This design was run with modified .lib files in place of the original ASAP7 PDK's. Gate delays, capacitances and power were changed (see the excerpt below), so these are not the results of the original ASAP7. The PDK's .lef, .gds and wire RC files are unchanged.

`src/rtl/i2c_target_rx_if.sv`:
```
// Bus-side signals of the I2C target receiver: the two pins plus the open-drain
// pull-down enable that the pad logic turns into a low on sda.
interface i2c_target_rx_if;
   logic scl;
   logic sda;
   logic sda_oe;

   modport master (output scl, output sda, input sda_oe);
   modport slave  (input scl, input sda, output sda_oe);
endinterface

```
`src/rtl/i2c_target_rx.sv`:
```
// Clk-synchronous I2C target receiver: oversampled scl/sda, START/STOP detection,
// address match with ACK, and up to MAX_BYTES acknowledged write-data bytes.
module i2c_target_rx #(
   parameter int ADDR_W       = 7,
   parameter int MAX_BYTES    = 4,
   parameter int SYNC_STAGES  = 2,
   parameter int GENERAL_CALL = 0,
   localparam int IDX_W       = $clog2(MAX_BYTES + 1)
) (
   input  logic              clk,
   input  logic              reset,
   i2c_target_rx_if.slave    bus,
   input  logic              pronto,
   input  logic [ADDR_W-1:0] endereco_local,
   output logic [ADDR_W-1:0] endereco_recebido,
   output logic              escrita,
   output logic              operacao,
   output logic              endereco_ok,
   output logic [7:0]        dado_recebido,
   output logic              dado_valido,
   output logic [IDX_W-1:0]  byte_idx,
   output logic              stop
);
   localparam int SH_W  = (ADDR_W > 7) ? ADDR_W : 7;
   localparam int CNT_W = $clog2(SH_W + 1);

   typedef enum logic [2:0] {IDLE, ADDR, ACK_A, DATA, ACK_D, WAIT_STOP} state_t;

   state_t                 state_reg;
   logic [SYNC_STAGES-1:0] scl_sync_reg, sda_sync_reg;
   logic                   scl_hist_reg, sda_hist_reg;
   logic [CNT_W-1:0]       bit_cnt_reg;
   logic [SH_W-1:0]        shift_reg;
   logic [IDX_W-1:0]       count_reg;
   logic                   ack_phase_reg;
   logic                   sda_oe_reg;

   logic scl_s, sda_s, scl_rise, scl_fall, sda_rise, sda_fall;
   logic start_evt, stop_evt, addr_match;
   logic [ADDR_W-1:0] addr_bits;
   logic [7:0]        data_byte;

   // Synchronisers idle at 1 so that leaving reset never fakes a bus edge.
   always_ff @(posedge clk) begin
      if (reset) begin
         scl_sync_reg <= '1;
         sda_sync_reg <= '1;
         scl_hist_reg <= 1'b1;
         sda_hist_reg <= 1'b1;
      end else begin
         scl_sync_reg <= {scl_sync_reg[SYNC_STAGES-2:0], bus.scl};
         sda_sync_reg <= {sda_sync_reg[SYNC_STAGES-2:0], bus.sda};
         scl_hist_reg <= scl_s;
         sda_hist_reg <= sda_s;
      end
   end

   assign scl_s     = scl_sync_reg[SYNC_STAGES-1];
   assign sda_s     = sda_sync_reg[SYNC_STAGES-1];
   assign scl_rise  = scl_s & ~scl_hist_reg;
   assign scl_fall  = ~scl_s & scl_hist_reg;
   assign sda_rise  = sda_s & ~sda_hist_reg;
   assign sda_fall  = ~sda_s & sda_hist_reg;
   assign start_evt = sda_fall & scl_s;
   assign stop_evt  = sda_rise & scl_s;

   // On the R/W clock the address bits are already in the shifter; sda_s is R/W.
   assign addr_bits  = shift_reg[ADDR_W-1:0];
   assign data_byte  = {shift_reg[6:0], sda_s};
   assign addr_match = (addr_bits == endereco_local) ||
                       ((GENERAL_CALL != 0) && (addr_bits == '0) && !sda_s);

   assign bus.sda_oe = sda_oe_reg;

   always_ff @(posedge clk) begin
      if (reset) begin
         state_reg         <= IDLE;
         bit_cnt_reg       <= '0;
         shift_reg         <= '0;
         count_reg         <= '0;
         ack_phase_reg     <= 1'b0;
         sda_oe_reg        <= 1'b0;
         endereco_recebido <= '0;
         escrita           <= 1'b0;
         operacao          <= 1'b0;
         endereco_ok       <= 1'b0;
         dado_recebido     <= '0;
         dado_valido       <= 1'b0;
         byte_idx          <= '0;
         stop              <= 1'b0;
      end else begin
         dado_valido <= 1'b0;
         stop        <= 1'b0;
         if (start_evt && (state_reg != IDLE || pronto)) begin
            state_reg     <= ADDR;
            bit_cnt_reg   <= '0;
            count_reg     <= '0;
            ack_phase_reg <= 1'b0;
            sda_oe_reg    <= 1'b0;
            endereco_ok   <= 1'b0;
            operacao      <= 1'b1;
         end else if (stop_evt) begin
            stop        <= 1'b1;
            state_reg   <= IDLE;
            sda_oe_reg  <= 1'b0;
            operacao    <= 1'b0;
            endereco_ok <= 1'b0;
         end else begin
            case (state_reg)
               ADDR: if (scl_rise) begin
                  if (bit_cnt_reg == CNT_W'(ADDR_W)) begin
                     endereco_recebido <= addr_bits;
                     escrita           <= ~sda_s;
                     bit_cnt_reg       <= '0;
                     ack_phase_reg     <= 1'b0;
                     if (addr_match) begin
                        endereco_ok <= 1'b1;
                        state_reg   <= ACK_A;
                     end else begin
                        state_reg   <= WAIT_STOP;
                     end
                  end else begin
                     shift_reg   <= {shift_reg[SH_W-2:0], sda_s};
                     bit_cnt_reg <= bit_cnt_reg + 1'b1;
                  end
               end
               // First fall after the frame opens the ACK window, the second closes it.
               ACK_A, ACK_D: if (scl_fall) begin
                  if (!ack_phase_reg) begin
                     sda_oe_reg    <= 1'b1;
                     ack_phase_reg <= 1'b1;
                  end else begin
                     sda_oe_reg    <= 1'b0;
                     ack_phase_reg <= 1'b0;
                     bit_cnt_reg   <= '0;
                     if (state_reg == ACK_D) begin
                        count_reg <= count_reg + 1'b1;
                        state_reg <= DATA;
                     end else begin
                        state_reg <= escrita ? DATA : WAIT_STOP;
                     end
                  end
               end
               DATA: if (scl_rise) begin
                  if (bit_cnt_reg == CNT_W'(7)) begin
                     bit_cnt_reg   <= '0;
                     ack_phase_reg <= 1'b0;
                     if (count_reg < IDX_W'(MAX_BYTES)) begin
                        dado_recebido <= data_byte;
                        dado_valido   <= 1'b1;
                        byte_idx      <= count_reg;
                        state_reg     <= ACK_D;
                     end else begin
                        state_reg     <= WAIT_STOP;
                     end
                  end else begin
                     shift_reg   <= {shift_reg[SH_W-2:0], sda_s};
                     bit_cnt_reg <= bit_cnt_reg + 1'b1;
                  end
               end
               WAIT_STOP: sda_oe_reg <= 1'b0;
               default: ;
            endcase
         end
      end
   end
endmodule

```
`src/flat_wrapper.sv`:
```
// flat-port wrapper written by rule: the top's interface ports become plain ports
module i2c_target_rx_flat 
#(
   parameter int ADDR_W       = 7,
   parameter int MAX_BYTES    = 4,
   parameter int SYNC_STAGES  = 2,
   parameter int GENERAL_CALL = 0,
   localparam int IDX_W       = $clog2(MAX_BYTES + 1)
)
  (clk, reset, pronto, endereco_local, endereco_recebido, escrita, operacao, endereco_ok, dado_recebido, dado_valido, byte_idx, stop, bus_scl, bus_sda, bus_sda_oe);
  i2c_target_rx_if bus_i ();
  input  logic clk;
  input  logic reset;
  input  logic pronto;
  input  logic [ADDR_W-1:0] endereco_local;
  output logic [ADDR_W-1:0] endereco_recebido;
  output logic escrita;
  output logic operacao;
  output logic endereco_ok;
  output logic [7:0] dado_recebido;
  output logic dado_valido;
  output logic [IDX_W-1:0] byte_idx;
  output logic stop;
  input wire logic [$bits(bus_i.scl)-1:0] bus_scl;
  input wire logic [$bits(bus_i.sda)-1:0] bus_sda;
  output wire logic [$bits(bus_i.sda_oe)-1:0] bus_sda_oe;
  assign bus_i.scl = bus_scl;
  assign bus_i.sda = bus_sda;
  assign bus_sda_oe = bus_i.sda_oe;
  i2c_target_rx #(.ADDR_W(ADDR_W), .MAX_BYTES(MAX_BYTES), .SYNC_STAGES(SYNC_STAGES), .GENERAL_CALL(GENERAL_CALL)) u_core (.clk(clk), .reset(reset), .bus(bus_i), .pronto(pronto), .endereco_local(endereco_local), .endereco_recebido(endereco_recebido), .escrita(escrita), .operacao(operacao), .endereco_ok(endereco_ok), .dado_recebido(dado_recebido), .dado_valido(dado_valido), .byte_idx(byte_idx), .stop(stop));
endmodule
```
`config.mk`:
```
export PLATFORM = asap7
export DESIGN_NAME = i2c_target_rx_flat
export DESIGN_NICKNAME = d
export VERILOG_FILES = /design/src/rtl/i2c_target_rx_if.sv /design/src/rtl/i2c_target_rx.sv /design/src/flat_wrapper.sv
export SDC_FILE = /design/constraint.sdc
export NUM_CORES = 1
export LEC_CHECK = 0
export BUFFER_PORTS_ARGS = -buffer_cell BUFx2_ASAP7_75t_R
export CORE_ASPECT_RATIO = 1.1
export CORE_UTILIZATION = 28
export CORNER = TC
export CTS_CLUSTER_DIAMETER = 8
export DETAILED_ROUTE_END_ITERATION = 12
export PLACE_DENSITY = 0.54
export SLEW_MARGIN = 25
export SYNTH_ARGS = -nofsm -noshare
export SYNTH_HDL_FRONTEND = slang
export SYNTH_SLANG_ARGS = --single-unit
export TC_NLDM_LIB_FILES = /design/modified/asap7sc7p5t_AO_RVT_TT_nldm_211120.lib /design/modified/asap7sc7p5t_INVBUF_RVT_TT_nldm_220122.lib /design/modified/asap7sc7p5t_OA_RVT_TT_nldm_211120.lib /design/modified/asap7sc7p5t_SIMPLE_RVT_TT_nldm_211120.lib /design/modified/asap7sc7p5t_SEQ_RVT_TT_nldm_220123.lib
```
`constraint.sdc`:
```
# times in ps, capacitances in fF
create_clock -name clk -period 275 [get_ports clk]
set_input_delay 41.25 -clock clk [delete_from_list [all_inputs] [get_ports clk]]
set_output_delay 41.25 -clock clk [all_outputs]
set_load 10 [all_outputs]
```
`asap7_excerpts/config.mk`:
```
# From asap7/config.mk (excerpt)
# A value set with ?= is a default, which the design's own settings replace.
export DONT_USE_CELLS          = *x1p*_ASAP7* *xp*_ASAP7*
export DONT_USE_CELLS          += SDF* ICG*
export PLACE_DENSITY ?= 0.60
export MIN_ROUTING_LAYER       ?= M2
export MIN_CLK_ROUTING_LAYER   ?= M4
export MAX_ROUTING_LAYER       ?= M7
```
`asap7_excerpts/tech.lef`:
```
# From asap7/lef/asap7_tech_1x_201209.lef (excerpt)
LAYER M1
  TYPE ROUTING ;
  DIRECTION VERTICAL ;
  PITCH 0.036 ;
  WIDTH 0.018 ;
END M1
LAYER M2
  TYPE ROUTING ;
  DIRECTION HORIZONTAL ;
  WIDTH 0.018 ;
  PITCH 0.045 0.036 ;
END M2
LAYER M3
  TYPE ROUTING ;
  DIRECTION VERTICAL ;
  PITCH 0.036 ;
  WIDTH 0.018 ;
END M3
LAYER M4
  TYPE ROUTING ;
  DIRECTION HORIZONTAL ;
  PITCH 0.048 ;
  WIDTH 0.024 ;
END M4
LAYER M5
  TYPE ROUTING ;
  DIRECTION VERTICAL ;
  PITCH 0.048 ;
  WIDTH 0.024 ;
END M5
LAYER M6
  TYPE ROUTING ;
  DIRECTION HORIZONTAL ;
  PITCH 0.064 ;
  WIDTH 0.032 ;
END M6
LAYER M7
  TYPE ROUTING ;
  DIRECTION VERTICAL ;
  PITCH 0.064 ;
  WIDTH 0.032 ;
  TYPE ROUTING ;
  DIRECTION VERTICAL ;
END M7
# From asap7/lef/asap7sc7p5t_28_R_1x_220121a.lef (excerpt)
SITE asap7sc7p5t
  CLASS CORE ;
  SIZE 0.054 BY 0.270 ;
END asap7sc7p5t
```
`asap7_excerpts/setRC.tcl`:
```
# From asap7/setRC.tcl (excerpt)
# Resistance in kohm and capacitance in fF, per um of wire. Final timing uses extracted values instead.
set_layer_rc -layer M2 -resistance 4.62311E-02 -capacitance 1.84542E-01
set_layer_rc -layer M3 -resistance 3.63251E-02 -capacitance 1.53955E-01
set_layer_rc -layer M4 -resistance 2.03083E-02 -capacitance 1.89434E-01
set_layer_rc -layer M5 -resistance 1.93005E-02 -capacitance 1.71593E-01
set_layer_rc -layer M6 -resistance 1.18619E-02 -capacitance 1.76146E-01
set_layer_rc -layer M7 -resistance 1.25311E-02 -capacitance 1.47030E-01
set_wire_rc -signal -resistance 3.23151E-02 -capacitance 1.73323E-01
set_wire_rc -clock -resistance 5.13971E-02 -capacitance 1.44549E-01
```
`asap7_excerpts/modified/cells.lib`:
```
/* Modified .lib (not the original ASAP7 values) */
/* Excerpt of the modified library that the flow read. Cells: for some kinds of gate, the type with
   the most instances after synthesis of run 1. It also covers part of the worst setup path after
   layout of run 1. Delay tables are given for some arcs of that path, cut to the rows and columns
   near its slews and loads. Where several tables fit an arc's edges, the slowest sets its delay;
   tables that set no delay on this path are left out. The other tables are samples, cut to their
   first index points. All files have the units and conditions of the first. Other cells, attributes
   and tables are omitted. */
/* /design/modified/asap7sc7p5t_AO_RVT_TT_nldm_211120.lib (modified) */
library (asap7sc7p5t_AO_RVT_TT_nldm_211120) {
  delay_model : table_lookup;
  capacitive_load_unit (1,ff);
  leakage_power_unit : "1pW";
  time_unit : "1ps";
  voltage_unit : "1V";
  nom_voltage : 0.7;
  lu_table_template (delay_template_7x7_x1) {
    variable_1 : input_net_transition;
    variable_2 : total_output_net_capacitance;
  }
  cell (AO21x1_ASAP7_75t_R) {
    area : 0.08748;
    leakage_power () {
      value : 88.5731;
    }
    pin (Y) {
      direction : output;
      function : "(A1 * A2) + (B)";
      timing () {
        related_pin : "A1";
        timing_sense : positive_unate;
        timing_type : combinational;
        cell_rise (delay_template_7x7_x1) {
          index_1 ("5, 10, 20");
          index_2 ("0.72, 1.44");
          values ( \
            "11.4434, 13.6894", \
            "12.2038, 14.4487", \
            "13.6005, 15.8478" \
          );
        }
      }
    }
    pin (A1) {
      direction : input;
      capacitance : 0.611627;
    }
    pin (A2) {
      direction : input;
      capacitance : 0.627022;
    }
    pin (B) {
      direction : input;
      capacitance : 0.627811;
    }
  }
}
/* /design/modified/asap7sc7p5t_INVBUF_RVT_TT_nldm_220122.lib (modified) */
library (asap7sc7p5t_INVBUF_RVT_TT_nldm_211120) {
  lu_table_template (delay_template_7x7_x1) {
    variable_1 : input_net_transition;
    variable_2 : total_output_net_capacitance;
  }
  cell (BUFx2_ASAP7_75t_R) {
    area : 0.0729;
    leakage_power () {
      value : 91.4054;
    }
    pin (Y) {
      direction : output;
      function : "A";
      timing () {
        related_pin : "A";
        timing_sense : positive_unate;
        timing_type : combinational;
        cell_rise (delay_template_7x7_x1) {
          index_1 ("5, 10");
          index_2 ("1.44, 2.88");
          values ( \
            "13.8827, 16.6007", \
            "15.3399, 18.0009" \
          );
        }
      }
    }
    pin (A) {
      direction : input;
      capacitance : 0.518251;
    }
  }
  cell (INVx1_ASAP7_75t_R) {
    area : 0.04374;
    leakage_power () {
      value : 54.7399;
    }
    pin (Y) {
      direction : output;
      function : "!A";
      timing () {
        related_pin : "A";
        timing_sense : negative_unate;
        timing_type : combinational;
        cell_rise (delay_template_7x7_x1) {
          index_1 ("5, 10");
          index_2 ("0.72, 1.44");
          values ( \
            "5.94015, 8.46348", \
            "7.48145, 9.98967" \
          );
        }
      }
    }
    pin (A) {
      direction : input;
      capacitance : 0.762511;
    }
  }
}
/* /design/modified/asap7sc7p5t_OA_RVT_TT_nldm_211120.lib (modified) */
library (asap7sc7p5t_OA_RVT_TT_nldm_211120) {
  lu_table_template (delay_template_7x7_x1) {
    variable_1 : input_net_transition;
    variable_2 : total_output_net_capacitance;
  }
  power_lut_template (power_template_7x7_x1) {
    variable_1 : input_transition_time;
    variable_2 : total_output_net_capacitance;
  }
  cell (OA211x2_ASAP7_75t_R) {
    area : 0.11664;
    leakage_power () {
      value : 180.628;
    }
    pin (Y) {
      direction : output;
      function : "(A1 * B * C) + (A2 * B * C)";
      timing () {
        related_pin : "A1";
        timing_sense : positive_unate;
        timing_type : combinational;
        cell_rise (delay_template_7x7_x1) {
          index_1 ("5, 10");
          index_2 ("1.44, 2.88, 5.76");
          values ( \
            "25.2677, 29.289, 36.0028", \
            "26.6211, 30.6473, 37.3532" \
          );
        }
      }
      internal_power () {
        related_pin : "C";
        when : "(!A1 * A2 * B)";
        rise_power (power_template_7x7_x1) {
          index_1 ("5, 10, 20");
          index_2 ("1.44, 2.88");
          values ( \
            "0.124067, 0.128142", \
            "0.122767, 0.126934", \
            "0.121842, 0.125689" \
          );
        }
      }
    }
    pin (A1) {
      direction : input;
      capacitance : 0.561306;
    }
    pin (A2) {
      direction : input;
      capacitance : 0.594444;
    }
    pin (B) {
      direction : input;
      capacitance : 0.452884;
    }
    pin (C) {
      direction : input;
      capacitance : 0.465122;
    }
  }
}
/* /design/modified/asap7sc7p5t_SIMPLE_RVT_TT_nldm_211120.lib (modified) */
library (asap7sc7p5t_SIMPLE_RVT_TT_nldm_211120) {
  lu_table_template (delay_template_7x7_x1) {
    variable_1 : input_net_transition;
    variable_2 : total_output_net_capacitance;
  }
  power_lut_template (power_template_7x7_x1) {
    variable_1 : input_transition_time;
    variable_2 : total_output_net_capacitance;
  }
  cell (AND2x2_ASAP7_75t_R) {
    area : 0.08748;
    leakage_power () {
      value : 128.816;
    }
    pin (Y) {
      direction : output;
      function : "(A * B)";
      timing () {
        related_pin : "B";
        timing_sense : positive_unate;
        timing_type : combinational;
        cell_fall (delay_template_7x7_x1) {
          index_1 ("20, 40");
          index_2 ("1.44, 2.88, 5.76");
          values ( \
            "22.9101, 25.8161, 30.8071", \
            "28.9826, 31.9894, 36.965" \
          );
        }
      }
    }
    pin (A) {
      direction : input;
      capacitance : 0.66699;
    }
    pin (B) {
      direction : input;
      capacitance : 0.726324;
    }
  }
  cell (NAND2x1_ASAP7_75t_R) {
    area : 0.08748;
    leakage_power () {
      value : 95.7973;
    }
    pin (Y) {
      direction : output;
      function : "(!A) + (!B)";
      timing () {
        related_pin : "B";
        timing_sense : negative_unate;
        timing_type : combinational;
        cell_rise (delay_template_7x7_x1) {
          index_1 ("20, 40");
          index_2 ("0.72, 1.44, 2.88");
          values ( \
            "10.2475, 12.9205, 17.4417", \
            "13.6874, 17.3345, 23.0124" \
          );
        }
      }
      internal_power () {
        related_pin : "B";
        rise_power (power_template_7x7_x1) {
          index_1 ("5, 10");
          index_2 ("0.72, 1.44, 2.88");
          values ( \
            "0.112459, 0.116933, 0.120556", \
            "0.108035, 0.11154, 0.115594" \
          );
        }
      }
    }
    pin (A) {
      direction : input;
      capacitance : 1.23773;
    }
    pin (B) {
      direction : input;
      capacitance : 1.23791;
    }
  }
  cell (NOR2x1_ASAP7_75t_R) {
    area : 0.08748;
    leakage_power () {
      value : 98.4754;
    }
    pin (Y) {
      direction : output;
      function : "(!A * !B)";
      timing () {
        related_pin : "A";
        timing_sense : negative_unate;
        timing_type : combinational;
        cell_rise (delay_template_7x7_x1) {
          index_1 ("5, 10, 20");
          index_2 ("0.72, 1.44, 2.88");
          values ( \
            "7.12204, 9.27502, 13.5164", \
            "8.27587, 10.4459, 14.7093", \
            "10.1078, 12.5224, 16.8088" \
          );
        }
      }
    }
    pin (A) {
      direction : input;
      capacitance : 0.931265;
    }
    pin (B) {
      direction : input;
      capacitance : 0.945977;
    }
  }
  cell (OR2x2_ASAP7_75t_R) {
    area : 0.08748;
    leakage_power () {
      value : 207.257;
    }
    pin (Y) {
      direction : output;
      function : "(A) + (B)";
    }
    pin (A) {
      direction : input;
      capacitance : 0.532053;
    }
    pin (B) {
      direction : input;
      capacitance : 0.546802;
    }
  }
  cell (OR4x1_ASAP7_75t_R) {
    area : 0.10206;
    pin (Y) {
      direction : output;
      function : "(A) + (B) + (C) + (D)";
      timing () {
        related_pin : "A";
        timing_sense : positive_unate;
        timing_type : combinational;
        cell_fall (delay_template_7x7_x1) {
          index_1 ("5, 10, 20");
          index_2 ("0.72, 1.44, 2.88");
          values ( \
            "31.7586, 35.8419, 42.4204", \
            "32.5444, 36.6141, 43.2247", \
            "34.8746, 38.9533, 45.5377" \
          );
        }
      }
    }
    pin (A) {
      direction : input;
      capacitance : 0.625984;
    }
    pin (B) {
      direction : input;
      capacitance : 0.579448;
    }
    pin (C) {
      direction : input;
      capacitance : 0.575166;
    }
    pin (D) {
      direction : input;
      capacitance : 0.595594;
    }
  }
  cell (XNOR2x1_ASAP7_75t_R) {
    area : 0.17496;
    leakage_power () {
      value : 297.405;
    }
    pin (Y) {
      direction : output;
      function : "(A * B) + (!A * !B)";
      timing () {
        related_pin : "A";
        timing_sense : positive_unate;
        timing_type : combinational;
        when : "B";
        cell_fall (delay_template_7x7_x1) {
          index_1 ("10, 20, 40, 80");
          index_2 ("0.72, 1.44");
          values ( \
            "24.8215, 27.6751", \
            "29.0098, 31.934", \
            "35.8164, 38.7295", \
            "45.1994, 48.3918" \
          );
        }
      }
    }
    pin (A) {
      direction : input;
      capacitance : 1.76269;
    }
    pin (B) {
      direction : input;
      capacitance : 1.75897;
    }
  }
}
/* /design/modified/asap7sc7p5t_SEQ_RVT_TT_nldm_220123.lib (modified) */
library (asap7sc7p5t_SEQ_RVT_TT_nldm_220123) {
  lu_table_template (delay_template_7x7) {
    variable_1 : input_net_transition;
    variable_2 : total_output_net_capacitance;
  }
  power_lut_template (passive_power_template_7x1) {
    variable_1 : input_transition_time;
  }
  cell (DFFHQNx1_ASAP7_75t_R) {
    area : 0.2916;
    leakage_power () {
      value : 222.845;
    }
    pin (QN) {
      direction : output;
      function : "IQN";
      timing () {
        related_pin : "CLK";
        timing_sense : non_unate;
        timing_type : rising_edge;
        cell_fall (delay_template_7x7) {
          index_1 ("20, 40");
          index_2 ("2.88, 5.76, 11.52");
          values ( \
            "48.6053, 58.0519, 73.7335", \
            "52.8824, 62.3306, 78.0239" \
          );
        }
      }
    }
    pin (CLK) {
      direction : input;
      capacitance : 0.588673;
      internal_power () {
        when : "(!D * !QN)";
        fall_power (passive_power_template_7x1) {
          index_1 ("5, 10");
          values ( \
            "0.327087, 0.325131" \
          );
        }
      }
    }
    pin (D) {
      direction : input;
      capacitance : 0.692939;
    }
    ff (IQN,IQNN) {
      clocked_on : "CLK";
      next_state : "!D";
    }
  }
}
```
Results with the modified .lib:
* After elaboration in Yosys (flattened, before gate mapping)
Cells that the tools add are included.
W data, S select, Z words.
** Cells by class
- Add/sub/neg operators :: 2
- Multiply operators :: 0
- Divide/modulo/power cells :: 0
- $lt $le $gt $ge :: 1
- Eq/ne operators :: 21
- Shift-type cells :: 0
- Multiplexer cells :: 28
- Bitwise logic cells :: 15
- Reductions and logical operators :: 23
** Operator list (number)
- $mux W3 :: 13
- $reduce_and A5 Y1 :: 5
- $ne A4 B1 Y1 const B :: 6
- $ne A2 B1 Y1 const B :: 8
- $reduce_and A7 Y1 :: 2
- $mux W1 :: 11
- $eq A3 B3 Y1 const B :: 3
- $not A1 Y1 :: 9
- $pmux W3 S3 :: 1
- $eq A7 B7 Y1 :: 1
- $add A3 B1 Y3 const B :: 2
- $and A1 B1 Y1 :: 6
- $eq A3 B2 Y1 const B :: 2
- $pmux W3 S2 :: 1
- $reduce_and A6 Y1 :: 1
- $reduce_bool A2 Y1 :: 3
- $reduce_bool A3 Y1 :: 2
- $reduce_or A2 Y1 :: 3
- $reduce_or A6 Y1 :: 1
- $reduce_bool A5 Y1 :: 1
- $pmux W1 S2 :: 2
- $reduce_and A4 Y1 :: 1
- $eq A3 B1 Y1 const B :: 1
- $lt A3 B3 Y1 const B :: 1
- 4 further kinds :: 4
** Storage, ports and cells
- Register bits after elaboration :: 47
- Latch bits :: 0
- Memory bits (writable) :: 0
- ROM bits :: 0
- Input bits :: 12
- Output and inout port bits :: 24
- Memories :: 0

* Depth between registers and ports, before layout
Gate-level depths: netlist of run 1.
- Depth in word-level cells :: 7
- Depth in mapped cells :: 9
- Gate-level depth less buffers :: 6

* Worst setup path before layout of run 1
OpenSTA, ideal clock, no wires.
- Path type :: reg2reg
- From :: register u_core.shift_reg[3] (netlist: u_core.addr_bits[3])
- To :: register u_core.state_reg[1]
- Arrival :: 247.6 ps
- Slack :: 12.0 ps
- Cell stages (with the launch flop) :: 7
- Buffers on the path :: 0
- Period minus slack after synthesis :: 263.0 ps
- Path through :: DFFHQNx1 XNOR2x1 OR4x1 OR4x1 AND2x2 OR5x1 NAND2x1
** On the way
- Cells in the longest elaborated chain, start to end :: 5
** Ends and longest elaborated chain
- start: declaration :: line i2c_target_rx.sv:33 : logic [SH_W-1:0] shift_reg;
- start signal: assignment :: line i2c_target_rx.sv:123 : shift_reg <= {shift_reg[SH_W-2:0], sda_s};
- start signal: assignment :: line i2c_target_rx.sv:157 : shift_reg <= {shift_reg[SH_W-2:0], sda_s};
- $eq A7 B7 Y1 :: line i2c_target_rx.sv:70 : assign addr_match = (addr_bits == endereco_local) ||
- $mux W3 :: line i2c_target_rx.sv:116 : if (addr_match) begin
- $mux W3 :: line i2c_target_rx.sv:111 : if (bit_cnt_reg == CNT_W'(ADDR_W)) begin
- $mux W3 :: line i2c_target_rx.sv:110 : ADDR: if (scl_rise) begin
- $pmux W3 S3 :: line i2c_target_rx.sv:109 : case (state_reg)
- end signal: assignment :: line i2c_target_rx.sv:140 : state_reg <= escrita ? DATA : WAIT_STOP;
- end: declaration :: line i2c_target_rx.sv:29 : state_t state_reg;
No other way between the ends. The select of a mux whose other input is x is not followed.
A chain may end at the register's enable or synchronous reset.

* Worst setup path in the final report of run 1
- From :: register u_core.shift_reg[4] (netlist: u_core.addr_bits[4])
- To :: register u_core.state_reg[1]
Same word-level chain as after synthesis.

* The excerpt's cells in the synthesized netlist of run 1
** Instances and area
- DFFHQNx1 :: number 47, area 13.705 µm²
- INVx1 :: number 46, area 2.012 µm²
- NAND2x1 :: number 29, area 2.537 µm²
- OA211x2 :: number 28, area 3.266 µm²
- AO21x1 :: number 17, area 1.487 µm²
- AND2x2 :: number 11, area 0.962 µm²
- OR2x2 :: number 7, area 0.612 µm²
- BUFx2 :: number 7, area 0.510 µm²
- XNOR2x1 :: number 4, area 0.700 µm²
- OR4x1 :: number 4, area 0.408 µm²
- NOR2x1 :: number 4, area 0.350 µm²
- other types (19) :: number 56, area 6.386 µm²
- all cells :: number 260, area 32.936 µm²

* Cell delays on the worst setup path of the routed design of run 1
Extracted parasitics: loads include the wires, and delays are computed at the effective capacitance, not at the whole load.
** Start of the path
- Path type :: reg2reg
- Clock arrival at the launching flip-flop :: 46.1 ps
** Arcs
- DFFHQNx1 :: arc CLK -> QN, transitions rise -> fall, input wire delay 0.0 ps, input transition 23.0 ps, fanout 3, load capacitance 4.03 fF, arc delay 52.9 ps, output arrival 99.1 ps
- XNOR2x1 :: arc A -> Y, transitions fall -> fall, input wire delay 0.2 ps, input transition 33.3 ps, fanout 1, load capacitance 0.70 fF, arc delay 33.4 ps, output arrival 132.7 ps
- OR4x1 :: arc A -> Y, transitions fall -> fall, input wire delay 0.1 ps, input transition 16.7 ps, fanout 1, load capacitance 1.10 fF, arc delay 36.2 ps, output arrival 168.9 ps
- OR4x1 :: arc D -> Y, transitions fall -> fall, input wire delay 0.1 ps, input transition 16.7 ps, fanout 2, load capacitance 1.73 fF, arc delay 44.3 ps, output arrival 213.4 ps
- AND2x2 :: arc B -> Y, transitions fall -> fall, input wire delay 0.1 ps, input transition 21.4 ps, fanout 3, load capacitance 2.03 fF, arc delay 24.5 ps, output arrival 237.9 ps
- OR5x1 :: arc D -> Y, transitions fall -> fall, input wire delay 0.2 ps, input transition 11.5 ps, fanout 1, load capacitance 1.32 fF, arc delay 49.9 ps, output arrival 288.0 ps
- NAND2x1 :: arc B -> Y, transitions fall -> rise, input wire delay 0.1 ps, input transition 20.7 ps, fanout 1, load capacitance 0.72 fF, arc delay 10.4 ps, output arrival 298.4 ps
** End of the path
- Arrival :: 298.5 ps
- Required time :: 312.8 ps
- Slack :: 14.3 ps

Results with the modified .lib:
==> summary.txt, run 1 <==
Status = complete, no violations
Final instance area = 38.61 µm²
Max-Cap Viols = 0
PD cells = 6261 nW/µm²
Biggest register = u_core.dado_recebido
Final Util = 33.81%
CP cell instances = XNOR2x1 > OR4x1 > OR4x1 > AND2x2 > OR5x1 > NAND2x1
CTS tree = built
Unrepaired setup endpoints after global routing = no
Resized cells post-CTS = 0
Seq/Total Area, Yosys = 41.61%
Diode count = 0
Synth cell types = 30
Hold Buf Count CTS = 0
Setup TNS = 0 ps
Htree depth = 2
Critical Path Max Stage Delay = 53 ps
Via density = 5.782
Post-Syn Nets = 272
Xor and xnor fraction of the mapped netlist area = 4.560%
Largest net degree at the start of global routing = 20
Simple logic cell fraction of the synthesized area = 23.46%
Final HPWL DP = 474.8 µm
Port Buffers = 35
Worst-case clock buffer depth = 2
Least-Margin Pin Slew = 74.27 ps
Global router's overall resource usage = 4.561%
Synth Register Bits = 47
Mean Syn Cell Area = 0.1267 µm²
CP arrival = 298 ps
Placed cell area = 37.84 µm²
Synth async-reset ratio = 0%
Slowest-stage cell, CP = DFFHQNx1
GRT overflow = 0
Vias in the first global route = 2071
Avg WL per Cell = 1.584 µm
Die Y = 13.37 µm
Number of core rows = 41
Vias = 2226
Pre-Repair DR Iteration Count = 3
Worst rel slew slack = 76.79%
Crit path buffers/inverters = 0
Total CTS buffers = 5
Fin. Hold Viols = 0
Crit Path Class = reg -> reg
Crit path required time = 313 ps
Adder-cell area share of the yosys netlist = 0%
Crit end category = flip-flop
Synth Cell Area = 32.94 µm²
Clock Latency Late Sink = 48 ps
Final Total Pwr = 0.2417 mW
Final worst setup slack = 14.31 ps
CTS Root Cell = BUFx4
Largest family of logic cells by synthesized area = simple AND/OR/NAND/NOR gates
Number of flip-flops in the largest register = 8
Initial Util = 28.85%
CTS clock-pin slew for the worst setup and hold paths = 23 ps
Slew Viols, Final = 0
Core ar. = 114.2 µm²
Ports = 36
Die area = 165.0 µm²
Clock skew = 3.741 ps
F_max = 3836 MHz
Placer Congestion = 0.5518
Post-route non-filler standard cell count = 385
Setup Viol. Count Final = 0
Residual DRC = 0
Area Overhead vs Synth = 17.22%
Lkg Pwr = 37.29 nW
Final #Nets = 315
Worst IR Drop VDD = 0.002693 V
Number of instances in the placed design = 378
WHS = 10.55 ps
Share of cells above drive strength 1 = 39.93%
Post-CTS Repair Setup Buffers = 0
CP most frequent cell = OR4x1
ANT nets after route = 0
Crit path max fanout = 3
Clock sink count = 47
Dpl ws = 7.670 ps
First-pass GRT wire length = 963 µm
Gate Count Post-Synth = 260
Compound-Gate Fraction of Synth Area = 20.23%
Primary FF master, synth = DFFHQNx1
Fin crit period = 260.7 ps
CP Launch Type = flip-flop
Largest delay share family, worst path = simple AND/OR/NAND/NOR gates
Worst hold path type = in -> reg
Routed WL = 610 µm
Die width = 12.34 µm
Ys Warns = 1
Final Cycle Share = 94.80%
Detailed Route Iter0 Violations = 56
## final cells by class
class	count	area (µm²)
fillers	546	75.57
clock buffers	6	0.7144
multi-input cells	153	15.89
flip-flops and latches	47	13.71
well taps	82	2.391
inverters	47	2.070
clock inverters	1	0.05832
repair buffers	49	3.776
## per-layer routing
metal	GRT usage (%)	vias up	wire length [µm]	part of all wire, %
M7	0	-	0	0
M6	0	0	0	0
M5	1.815	0	21	3.4
M4	1.514	19	40	6.6
M3	8.803	77	282	46
M2	10.24	1193	266	44
M1	-	937	-	-
## cells in the final DEF (no fill, tap or decap), types with 2 or more instances in the layout
cell type  count
AND2x2        11
AND3x1         9
AND4x1         7
AO21x1        17
AOI21x1        2
BUFx2         35
BUFx3         14
BUFx4          5
DFFHQNx1      47
INVx1         46
INVx2          2
NAND2x1       29
NOR2x1         4
OA211x2       28
OA21x2        10
OAI21x1        2
OR2x2          7
OR3x1          6
OR4x1          4
XNOR2x1        4
XNOR2x2        4
## where the power goes
group          switching (mW)  internal [mW]
clock                  0.0732         0.0294
combinational          0.0148        0.00715
sequential            0.00154          0.116
## final timing paths
path	startpoint	end	slack [ps]	cells after the start
hold reg to reg	u_core.scl_sync_reg[0]	u_core.scl_sync_reg[1]	35	1
setup reg to reg	u_core.addr_bits[4]	u_core.state_reg[1]	14	6
hold / removal	reset	u_core.operacao	11	2
setup / recovery	u_core.addr_bits[4]	u_core.state_reg[1]	14	6
## cell families (layout without fill, tap and decap cells)
kind of cell           Yosys count  in the layout
AO/OA/AOI/OAI                   62             62
XOR/XNOR                         9              9
buffers and inverters           60            103
flip-flops                      47             47
AND/OR/NAND/NOR                 82             82
## cells in the mapped netlist, types with 2 or more instances
cell type	number	share of area, %
AND2x2	11	2.9
AND3x1	9	2.4
AND4x1	7	2.2
AO21x1	17	4.5
AOI21x1	2	0.71
BUFx2	7	1.5
BUFx3	2	0.53
BUFx6f	4	1.8
DFFHQNx1	47	42
INVx1	46	6.1
NAND2x1	29	7.7
NOR2x1	4	1.1
OA211x2	28	9.9
OA21x2	10	3.1
OAI21x1	2	0.71
OR2x2	7	1.9
OR3x1	6	1.6
OR4x1	4	1.2
XNOR2x1	4	2.1
XNOR2x2	4	1.9
Power figures use the tool's default switching activity.
==> run 2, diff against run 1 <==
ABC_AREA = 1   (was not set)
PLACE_DENSITY = 0.53   (was 0.54)
Results with the modified .lib:
==> summary.txt, run 2 <==
Fin. Hold Viols = 0 (unchanged)
Share of the synthesized area in the top cell type = 36.38% (-5.2 points)
Commonest cells after routing, fill and taps aside = 91 x NOR2x1, 87 x INVx1, 47 x DFFHQNx1, 40 x AOI21x1, 35 x BUFx2
Worst hold path type = in -> reg
Count leader, synth = NOR2x1
Synth Cell Area = 37.68 µm² (+14%)
Gate Count Post-Synth = 337 (+30%)
Via density = 5.089 (-12%)
Crit end category = flip-flop
Final Total Pwr = 0.3752 mW (+55%)
Crit path max fanout = 21 (+18)
Area contributors post-synth = DFFHQNx1 36%, NOR2x1 21%, AOI21x1 12%, INVx1 10%, NAND2x1 4.9%
Final worst setup slack = 35.99 ps (+21.68 ps)
Htree depth = 2 (unchanged)
Final #Nets = 385 (+22%)
Diode count = 0 (unchanged)
ANT nets after route = 0 (unchanged)
Post-Syn Nets = 349 (+28%)
Ports = 36 (unchanged)
PD cells = 8716 nW/µm² (+39%)
CTS tree = built
Share of cells above drive strength 1 = 16.84% (-23 points)
Synth cell types = 25 (-17%)
Synth Register Bits = 47 (unchanged)
Final Util = 32.89% (-0.93 points)
Core ar. = 130.9 µm² (+15%)
Crit path required time = 316 ps (+3 ps)
CP arrival = 280 ps (-19 ps)
Vias in the first global route = 2427 (+17%)
Detailed Route Iter0 Violations = 24 (-57%)
Slowest-stage cell, CP = DFFHQNx1
Die area = 185.0 µm² (+12%)
Worst IR Drop VDD = 0.003605 V (+34%)
Unrepaired setup endpoints after global routing = no
Number of flip-flops in the largest register = 8 (unchanged)
GRT overflow = 0 (unchanged)
CP cell instances = INVx2 > OR4x1 > AOI21x1 > NAND2x1 > BUFx6f > AOI21x1 > INVx1 > NOR2x1
Worst reg2reg startpoint = u_core.state_reg[0]
CP most frequent cell = AOI21x1
Final Cycle Share = 86.91% (-7.9 points)
Fin crit period = 239.0 ps (-21.68 ps)
Primary FF master, synth = DFFHQNx1
Seq/Total Area, Yosys = 36.38% (-5.2 points)
Area Overhead vs Synth = 14.24%
Placer Congestion = 0.5147 (-6.7%)
Largest net degree at the start of global routing = 27 (+35%)
Dpl ws = 40.98 ps (+33.31 ps)
Worst-case clock buffer depth = 2 (unchanged)
Final HPWL DP = 512.4 µm (+7.9%)
Clock skew = 3.968 ps (+0.2273 ps)
Setup TNS = 0 ps (unchanged)
Total CTS buffers = 5 (unchanged)
Routed WL = 653 µm (+7.0%)
Status = complete, no violations
Resized cells post-CTS = 0 (unchanged)
Pre-Repair DR Iteration Count = 2 (-1)
Die Y = 14.17 µm (+5.9%)
Crit path launch = u_core.state_reg[0]
Number of core rows = 44 (+7.3%)
Clock Latency Late Sink = 49 ps (+2 ps)
Lkg Pwr = 36.90 nW (-1.0%)
Top post-synthesis cells by count = 91 x NOR2x1, 87 x INVx1, 47 x DFFHQNx1
Least-Margin Pin Slew = 118.9 ps (+44.63 ps)
Initial Util = 28.79% (-0.059 points)
Most common cell after layout, fill and taps aside = NOR2x1
Critical Path Max Stage Delay = 55 ps (+2 ps)
Hold_sp = bus_scl
Synth async-reset ratio = 0% (unchanged)
First-pass GRT wire length = 1098 µm (+14%)
Post-CTS Repair Setup Buffers = 0 (unchanged)
Avg WL per Cell = 1.413 µm (-11%)
Ys Warns = 1 (unchanged)
Mean Syn Cell Area = 0.1118 µm² (-12%)
Clock sink count = 47 (unchanged)
Global router's overall resource usage = 4.714% (+0.15 points)
F_max = 4184 MHz (+9.1%)
Worst rel slew slack = 62.84% (-14 points)
Max-Cap Viols = 0 (unchanged)
Port Buffers = 35 (unchanged)
Residual DRC = 0 (unchanged)
Largest area contributor in the netlist = DFFHQNx1
CTS clock-pin slew for the worst setup and hold paths = 26 ps (+3 ps)
Die width = 13.06 µm (+5.8%)
Setup Viol. Count Final = 0 (unchanged)
CP Launch Type = flip-flop
Biggest register = u_core.dado_recebido
Hold Buf Count CTS = 0 (unchanged)
Slew Viols, Final = 0 (unchanged)
CTS Root Cell = BUFx4
Vias = 2351 (+5.6%)
Crit Path Class = reg -> reg
run 2: cell types whose count changed after synthesis, sizes merged, moves of 6 or more:
cell / before / now
AO21: 17 / 6
OA211: 28 / 0
AND2: 12 / 4
AOI21: 2 / 40
INV: 47 / 89
AND4: 8 / 0
OA21: 10 / 4
NOR2: 4 / 93
OR2: 7 / 0
NAND2: 29 / 23
XNOR2: 8 / 0
run 2: final timing paths:
path | endpoint | slack, ps | depth (start not counted)
worst max-delay path | u_core.dado_recebido[2] | 36 | 8
worst min-delay path | u_core.scl_sync_reg[0] | 3 | 3
worst max register to register | u_core.dado_recebido[2] | 36 | 8
worst min register to register | u_core.scl_sync_reg[1] | 35 | 1
run 2: cell families (layout without fill, tap and decap cells):
family,count (synthesis),count (layout),share of synthesized area [%]
buffers and inverters,97,134,12.77
AOI/OAI and AO/OA,56,56,17.18
DFF,47,47,36.38
xor gates and xnor gates,3,3,1.277
and+or+nand+nor,134,134,32.39
run 2: through the flow:
stage	area [µm²]	hold slack (ps)	std cells
final	43.04	3.044	462
after global routing	43.04	2.303	462
after CTS	43.04	2.429	462
after detailed placement	42.14	35.63	454
after global placement	42.14	35.44	454
after floorplan	37.67	35.37	337
run 2: area by class of cell:
cell class	count	area (µm²)
Fill cell	677	87.83
Multi-Input combinational cell	193	19.16
Sequential cell	47	13.71
Inverter	89	3.922
Timing Repair Buffer	37	2.785
Tap cell	88	2.566
Clock buffer	6	0.7144
Clock inverter	2	0.1895
run 2: layer usage:
layer	GRT usage [%]	share of wire [%]	wire length (µm)
M7	0	0	0
M6	0	0	0
M5	1.752	3.8	25
M3	9.656	51	331
M4	1.868	6.7	44
M2	9.620	39	252
run 2: report_power, final:
part	total, mW	leakage (nW)	internal (mW)	switching, mW
clock	0.116	0.852	0.0317	0.0840
sequential	0.134	9.99	0.123	0.0105
combinational	0.126	26.1	0.0289	0.0971
total	0.375	36.9	0.184	0.191
run 2: worst max-delay path: cells and delay by family, from the launching register on:
family / cells / cell delay (ps)
buffers and inverters: 3 / 53
AND/OR/NAND/NOR: 3 / 70
flip-flops: 1 / 55
AO/OA/AOI/OAI: 2 / 44
==> run 3, diff against run 2 <==
CORE_UTILIZATION = 58   (was 28)
PLACE_DENSITY = 0.88   (was 0.53)
Results with the modified .lib:
==> summary.txt, run 3 (same netlist as run 2, synthesis figures left out) <==
Final HPWL DP = 434 µm (-15%)
Vias = 2396 (+1.9%)
Routed WL = 550 µm (-16%)
Global router's overall resource usage = 7.302% (+2.6 points)
Placer Congestion = 0.5107 (-0.78%)
Crit Path Class = reg -> reg
Critical Path Max Stage Delay = 58 ps (+3 ps)
CTS tree = built
Clock Latency Late Sink = 49 ps (about the same)
CP arrival = 281 ps (+2 ps)
Worst-case clock buffer depth = 2 (unchanged)
Post-CTS Repair Setup Buffers = 0 (unchanged)
Status = complete, no violations
Crit path max fanout = 16 (-24%)
Final #Nets = 387 (+0.52%)
PD cells = 9156 nW/µm² (+5.0%)
Slew Viols, Final = 0 (unchanged)
Routed length on M4 = 43 µm (-2.3%)
Die area = 101.2 µm² (-45%)
Share of cells above drive strength 1 = 17.29% (+0.44 points)
Clock skew = 6.562 ps (+2.594 ps)
CP most frequent cell = AOI21x1
Largest net degree at the start of global routing = 29 (+7.4%)
Area Overhead vs Synth = 13.74%
Max-Cap Viols = 0 (unchanged)
ANT nets after route = 0 (unchanged)
Number of flip-flops in the largest register = 8 (unchanged)
Largest delay share family, worst path = simple AND/OR/NAND/NOR gates
Diode count = 0 (unchanged)
Residual DRC = 0 (unchanged)
Core ar. = 63.73 µm² (-51%)
CP Launch Type = flip-flop
Pre-Repair DR Iteration Count = 3 (+1)
Crit end category = flip-flop
CTS clock-pin slew for the worst setup and hold paths = 43 ps (+17 ps)
Initial Util = 59.12% (+30 points)
Biggest register = u_core.dado_recebido
Lkg Pwr = 37.39 nW (+1.3%)
Hold Buf Count CTS = 1 (+1)
Total CTS buffers = 5 (unchanged)
WHS = 13.33 ps (+10.28 ps)
Via density = 5.470 (+7.5%)
Number of core rows = 31 (-30%)
Final Cycle Share = 87.81% (+0.90 points)
GRT overflow = 0 (unchanged)
Detailed Route Iter0 Violations = 18 (-25%)
Port Buffers = 35 (unchanged)
F_max = 4141 MHz (-1.0%)
Commonest cells after routing, fill and taps aside = 91 x NOR2x1, 87 x INVx1, 47 x DFFHQNx1, 42 x BUFx2, 40 x AOI21x1
Ports = 36 (unchanged)
Setup TNS = 0 ps (unchanged)
Slowest-stage cell, CP = DFFHQNx1
Top sig layer = M5
Die Y = 10.45 µm (-26%)
Most common cell after layout, fill and taps aside = NOR2x1
Htree depth = 2 (unchanged)
Fin. Hold Viols = 0 (unchanged)
Avg WL per Cell = 1.256 µm (-11%)
Unrepaired setup endpoints after global routing = no
Worst rel slew slack = 67.75% (+4.9 points)
Worst hold path type = in -> reg
CP cell instances = INVx2 > OR4x1 > AOI21x1 > NAND2x2 > AOI21x1 > INVx1 > NOR2x2
Fin crit period = 241.5 ps (+2.481 ps)
Worst IR Drop VDD = 0.002885 V (-20%)
CTS Root Cell = BUFx2
Setup Viol. Count Final = 0 (unchanged)
Crit path required time = 315 ps (about the same)
First-pass GRT wire length = 959 µm (-13%)
Least-Margin Pin Slew = 103.2 ps (-15.71 ps)
M2 wire length = 201 µm (-20%)
Crit path buffers/inverters = 2 (-1)
Routed wl M3 = 288 µm (-13%)
Resized cells post-CTS = 0 (unchanged)
Clock sink count = 47 (unchanged)
Die width = 9.684 µm (-26%)
Vias in the first global route = 2370 (-2.3%)
run 3: per-stage QoR:
step                      worst slack [ps]  cells  utilization, %  area (µm²)  total power [mW]
after floorplan                      51.15    337               -       37.67            0.2495
after global placement               47.98    428           64.93       41.38            0.2610
after detailed placement             42.04    428           64.93       41.38            0.2625
after CTS                            36.09    437           67.12       42.78            0.3933
after global routing                 27.03    438           67.24       42.85            0.4066
final                                33.51    438           67.24       42.85            0.3923
run 3: worst paths after layout:
path,startpoint,endpoint,slack [ps],cells past startpoint
hold reg to reg,u_core.scl_sync_reg[0],u_core.scl_sync_reg[1],34,1
setup / recovery,u_core.state_reg[0],u_core.endereco_recebido[2],34,7
hold / removal,bus_scl,u_core.scl_sync_reg[0],13,4
setup reg to reg,u_core.state_reg[0],u_core.endereco_recebido[2],34,7
run 3: cell type report:
type / count / area, µm²
inverters: 89 / 3.922
flip-flops and latches: 47 / 13.71
repair buffers: 39 / 2.931
multi-input cells: 193 / 19.16
clock buffers: 8 / 1.327
well taps: 62 / 1.808
fillers: 352 / 20.88
run 3: worst min-delay path: cells and delay by family:
kind	cells	cell delay [ps]
buf+inv	3	32
simple gates	1	6
run 3: power breakdown:
group	total, mW	internal (mW)	switching [mW]
clock network	0.135	0.0566	0.0780
registers	0.133	0.123	0.0105
logic	0.125	0.0291	0.0955
run 3: routing by layer:
layer	vias up	track usage, %
M3	90	15.95
M2	1217	14.37
M1	1063	-
M7	-	0
M6	0	0
M4	26	2.796
M5	0	2.157
